--- src/rtl/mips_pkg.sv ---
// mips_pkg: shared constants and types for the MIPS register file.
//   DATA_W    - width of each register and of the data ports
//   ADDR_W    - register index width
//   NUM_REGS  - number of architectural registers (2**ADDR_W)
//   REG_ZERO  - index of the hardwired-zero register $0
//   reg_idx_t - register index type
//   word_t    - one register word
//   reg_file_t - the whole register array, packed so it can be handed to a function
//   read_mux  - read-port selector shared by both read ports; $0 always yields zero
package mips_pkg;

  localparam int DATA_W   = 32;
  localparam int ADDR_W   = 5;
  localparam int NUM_REGS = 2 ** ADDR_W;

  typedef logic [ADDR_W-1:0]                reg_idx_t;
  typedef logic [DATA_W-1:0]                word_t;
  typedef logic [NUM_REGS-1:0][DATA_W-1:0]  reg_file_t;

  localparam reg_idx_t REG_ZERO = '0;

  // The zero test is done here rather than relying on regs[0] holding zero,
  // so $0 reads 0 even before the first reset has been applied.
  function automatic word_t read_mux(input reg_file_t rf, input reg_idx_t idx);
    word_t result;
    if (idx == REG_ZERO) begin
      result = '0;
    end else begin
      result = rf[idx];
    end
    return result;
  endfunction

endpackage

--- src/rtl/mips_registers.sv ---
// mips_registers: 32 x 32-bit MIPS general-purpose register file.
//   Two combinational read ports (rs / rt operands) and one synchronous
//   write port (rd result). Register $0 is hardwired to zero.
// Ports:
//   clk               in   1       clock; writes occur on its rising edge
//   rst               in   1       asynchronous active-high reset, clears all registers
//   read_data_1       out  DATA_W  contents of register read_reg_1
//   read_data_2       out  DATA_W  contents of register read_reg_2
//   write_data        in   DATA_W  data stored into write_reg
//   read_reg_1        in   ADDR_W  rs index
//   read_reg_2        in   ADDR_W  rt index
//   write_reg         in   ADDR_W  rd index
//   signal_reg_write  in   1       write enable, sampled at posedge clk
module mips_registers
  import mips_pkg::*;
(
  input  logic              clk,
  input  logic              rst,
  output logic [DATA_W-1:0] read_data_1,
  output logic [DATA_W-1:0] read_data_2,
  input  logic [DATA_W-1:0] write_data,
  input  logic [ADDR_W-1:0] read_reg_1,
  input  logic [ADDR_W-1:0] read_reg_2,
  input  logic [ADDR_W-1:0] write_reg,
  input  logic              signal_reg_write
);

  reg_file_t regs;

  // Whole-array asynchronous clear; reset has priority, so a write that
  // coincides with reset is dropped. Writes to $0 are discarded here, and
  // the read mux also forces $0 to zero.
  always_ff @(posedge clk or posedge rst) begin
    if (rst) begin
      regs <= '0;
    end else if (signal_reg_write && (write_reg != REG_ZERO)) begin
      regs[write_reg] <= write_data;
    end
  end

  // No write-to-read bypass: a same-cycle read returns the old value until
  // the clock edge commits the write.
  assign read_data_1 = read_mux(regs, read_reg_1);
  assign read_data_2 = read_mux(regs, read_reg_2);

endmodule

--- config.mk ---
export PLATFORM = ihp-sg13g2
export DESIGN_NAME = mips_registers
export DESIGN_NICKNAME = d
export VERILOG_FILES = /design/src/rtl/mips_pkg.sv /design/src/rtl/mips_registers.sv
export SDC_FILE = /design/constraint.sdc
export NUM_CORES = 2
export LEC_CHECK = 0
export ABC_CLOCK_PERIOD_IN_PS = 20200
export BUFFER_PORTS_ARGS = -buffer_cell sg13g2_buf_2
export CAP_MARGIN = 15
export CELL_PAD_IN_SITES_DETAIL_PLACEMENT = 0
export CELL_PAD_IN_SITES_GLOBAL_PLACEMENT = 1
export CORE_ASPECT_RATIO = 0.75
export CORE_MARGIN = 24
export CORE_UTILIZATION = 37
export DETAILED_ROUTE_END_ITERATION = 10
export PLACE_DENSITY_LB_ADDON = 0.1
export SETUP_SLACK_MARGIN = 0.1
export SLEW_MARGIN = 40
export SYNTH_ARGS = -nofsm -noshare
export SYNTH_HDL_FRONTEND = slang
export SYNTH_SLANG_ARGS = --single-unit
--- constraint.sdc ---
create_clock -name clk -period 20.2 [get_ports clk]
set_input_delay 1.01 -clock clk [delete_from_list [all_inputs] [get_ports clk]]
set_output_delay 1.01 -clock clk [all_outputs]
set_load 0.01 [all_outputs]
==> metrics.txt <==
largest registers=regs (992); Top Layer Used=Metal5; Seq/Total Area, Yosys=48.8%; Core Rows=118; tap cells=0; wl on Metal2=136000 um; Post-CTS Setup Inserts=0; via count=35400; CP Buf/Inv Count=9; Synth Instances=3760; Worst Skew=0 ns; Post-Synthesis Cell Area=0.0996 mm2; Metal3 WL=145000 um; failing checks=max-fanout violations; largest net degree at the start of global routing=17; DP Wirelength=214000 um; Max transition margin=47.1%; IO Count=114; commonest non-fill, non-tap cell in the layout=mux2_1; crit-path leading delay family=buffers and inverters; vias in the first global route=38000; Final period util=25.9%; placed cell count=4093; number of buffers created by CTS=173; total track usage=11.2%; most frequent cells in the layout=mux2_1 (1190), dfrbpq_1 (992), buf_1 (700); final WL=287000 um; max-slew violation count=0; Residual DRC=0; Synthesized Nets=3810; max-fanout violation count=1; Post-CTS Resized=0; pre-CTS setup slack=14.97 ns; Bufs on Longest Clock Path=4; CTS sink cnt=992; # port buffers=113; Antenna Nets Post-Route=0; Avg WL per Cell=67.1 um; Cell variety after synth=33; critical-path maximum fanout=8; CP most frequent cell=buf_1; Hold Vio Cnt, Final=0; Peak VDD IR=0.668 mV; status=complete, but fails checks; CP Launch Type=primary input; slowest CP cell=buf_1; ant diodes=0; max_cap viols=0; Largest Register=regs; via/cell ratio=8.28; drt first pass iters=4; RSZ-0062 raised after global routing=false; root buf cell=buf_16; Setup TNS=0 ns; die height=497 um; Nets=4318; Critical Path RT=19.19 ns; Finished Layout Cells=4270; crit end category=output pin; share of post-route cells with drive strength above 1=7.00%; Syn Area/Cell=26.5 um2; fmax=191 MHz; Leak Pwr=10800 nW; CTS tree=built; Clock Latency Late Sink=0.43 ns; #FFs+latches synth=992; Metal4 WL=4870 um; gr ovfl total=0; H-tree depth=5; Post-CTS Hold Buffers=0; minimum clock period=5.23 ns; final setup violation count=0; crit path DAT=4.22 ns; initial antenna violation count=2; DRT iter0 DRCs=2009; Largest register FFs=992; post-route setup slack=14.97 ns; first-pass GRT wire length=390000 um; Core ar.=0.267 mm2; clock-pin slew of the registers on the worst-case setup and hold paths=0.02 ns; CP peak stage delay=0.40 ns; die width=647 um; WS Path Type=primary input to output pin; crit-path cells=buf_2 > buf_1 > buf_1 > buf_1 > buf_1 > buf_1 > buf_1 > buf_1 > mux4_1 > mux4_1 > nand2_1 > nand2_1 > buf_2; GPL Wtd Cong=0.462; P per Cell Area=57.0 mW/mm2; worst hold path type=register to register; Least-Margin Pin Slew=1.33 ns; Area Overhead vs Synth=7.18%; Synth Warn #=1; Die Area=0.322 mm2; Initial Util=37.3%
## per-stage QoR
stage / hold WS, ns / utilization (%) / instance area [um2] / power, mW
floorplan: 0.306 / - / 99600 / 4.08
global placement: 0.317 / 37.0 / 98700 / 4.14
detailed placement: 0.322 / 37.0 / 98700 / 4.15
CTS: 0.329 / 40.0 / 107000 / 6.07
global route: 0.337 / 40.0 / 107000 / 6.24
finish: 0.327 / 40.0 / 107000 / 6.09
## synthesized netlist by cell type
cell type	n	area [um2]
nor4_1	8	87.1
buf_1	156	1130
nand4_1	2	21.8
or2_1	4	36.3
nand3b_1	3	38.1
a221oi_1	55	798
o21ai_1	119	1080
and2_1	32	290
and4_1	6	87.1
buf_8	157	3700
dfrbpq_1	992	48600
nor2_2	2	21.8
or4_1	1	14.5
buf_4	96	1390
nor4_2	1	21.8
inv_1	26	142
a22oi_1	168	1820
nor2_1	69	501
mux2_1	1190	21600
nor2b_2	2	25.4
buf_2	68	617
mux4_1	416	15900
a21oi_1	37	336
nand2_1	66	479
nand3_1	2	18.1
inv_2	2	14.5
nand2b_2	1	14.5
nand2b_1	27	245
a21o_1	1	12.7
nand2_2	1	10.9
nor3_1	17	154
buf_16	3	136
nor2b_1	30	272
## path summary, 6_finish.rpt
check | from | endpoint | slack (ns) | cells past startpoint
setup / recovery | read_reg_2[2] | read_data_2[0] | 14.97 | 13
hold / removal | regs[956]$_DFFE_PP0P_ | regs[956]$_DFFE_PP0P_ | 0.33 | 1
setup reg to reg | regs[306]$_DFFE_PP0P_ | regs[306]$_DFFE_PP0P_ | 19.72 | 1
hold reg to reg | regs[956]$_DFFE_PP0P_ | regs[956]$_DFFE_PP0P_ | 0.33 | 1
max in group asynchronous | rst | regs[301]$_DFFE_PP0P_ | 16.38 | 14
min in group asynchronous | rst | regs[787]$_DFFE_PP0P_ | 0.94 | 2
## area by class of cell
cell class / instances / area (um2)
repair buffers: 813 / 6110
multi-input cells: 2260 / 43800
clock buffers: 177 / 8030
fillers: 15400 / 160000
inverters: 28 / 156
flip-flops and latches: 992 / 48600
## kinds of logic (layout without fill, tap and decap cells)
| family | Yosys count | after routing | share of synthesized area, % |
|---|---|---|---|
| muxes | 1606 | 1606 | 37.6 |
| DFF | 992 | 992 | 48.8 |
| buffers and inverters | 508 | 1018 | 7.17 |
| AOI/OAI and AO/OA | 380 | 380 | 4.07 |
| and+or+nand+nor | 274 | 274 | 2.35 |
## metal layers
metal,track usage [%],up-vias
Metal1,-,16500
Metal2,24.2,18100
Metal3,20.7,710
Metal4,0.137,19
Metal5,0,-
## where the power goes
group	switching, mW	internal (mW)
clock network	0.657	1.28
logic	0.320	0.457
registers	0.209	3.16
Power figures use the tool's default switching activity.
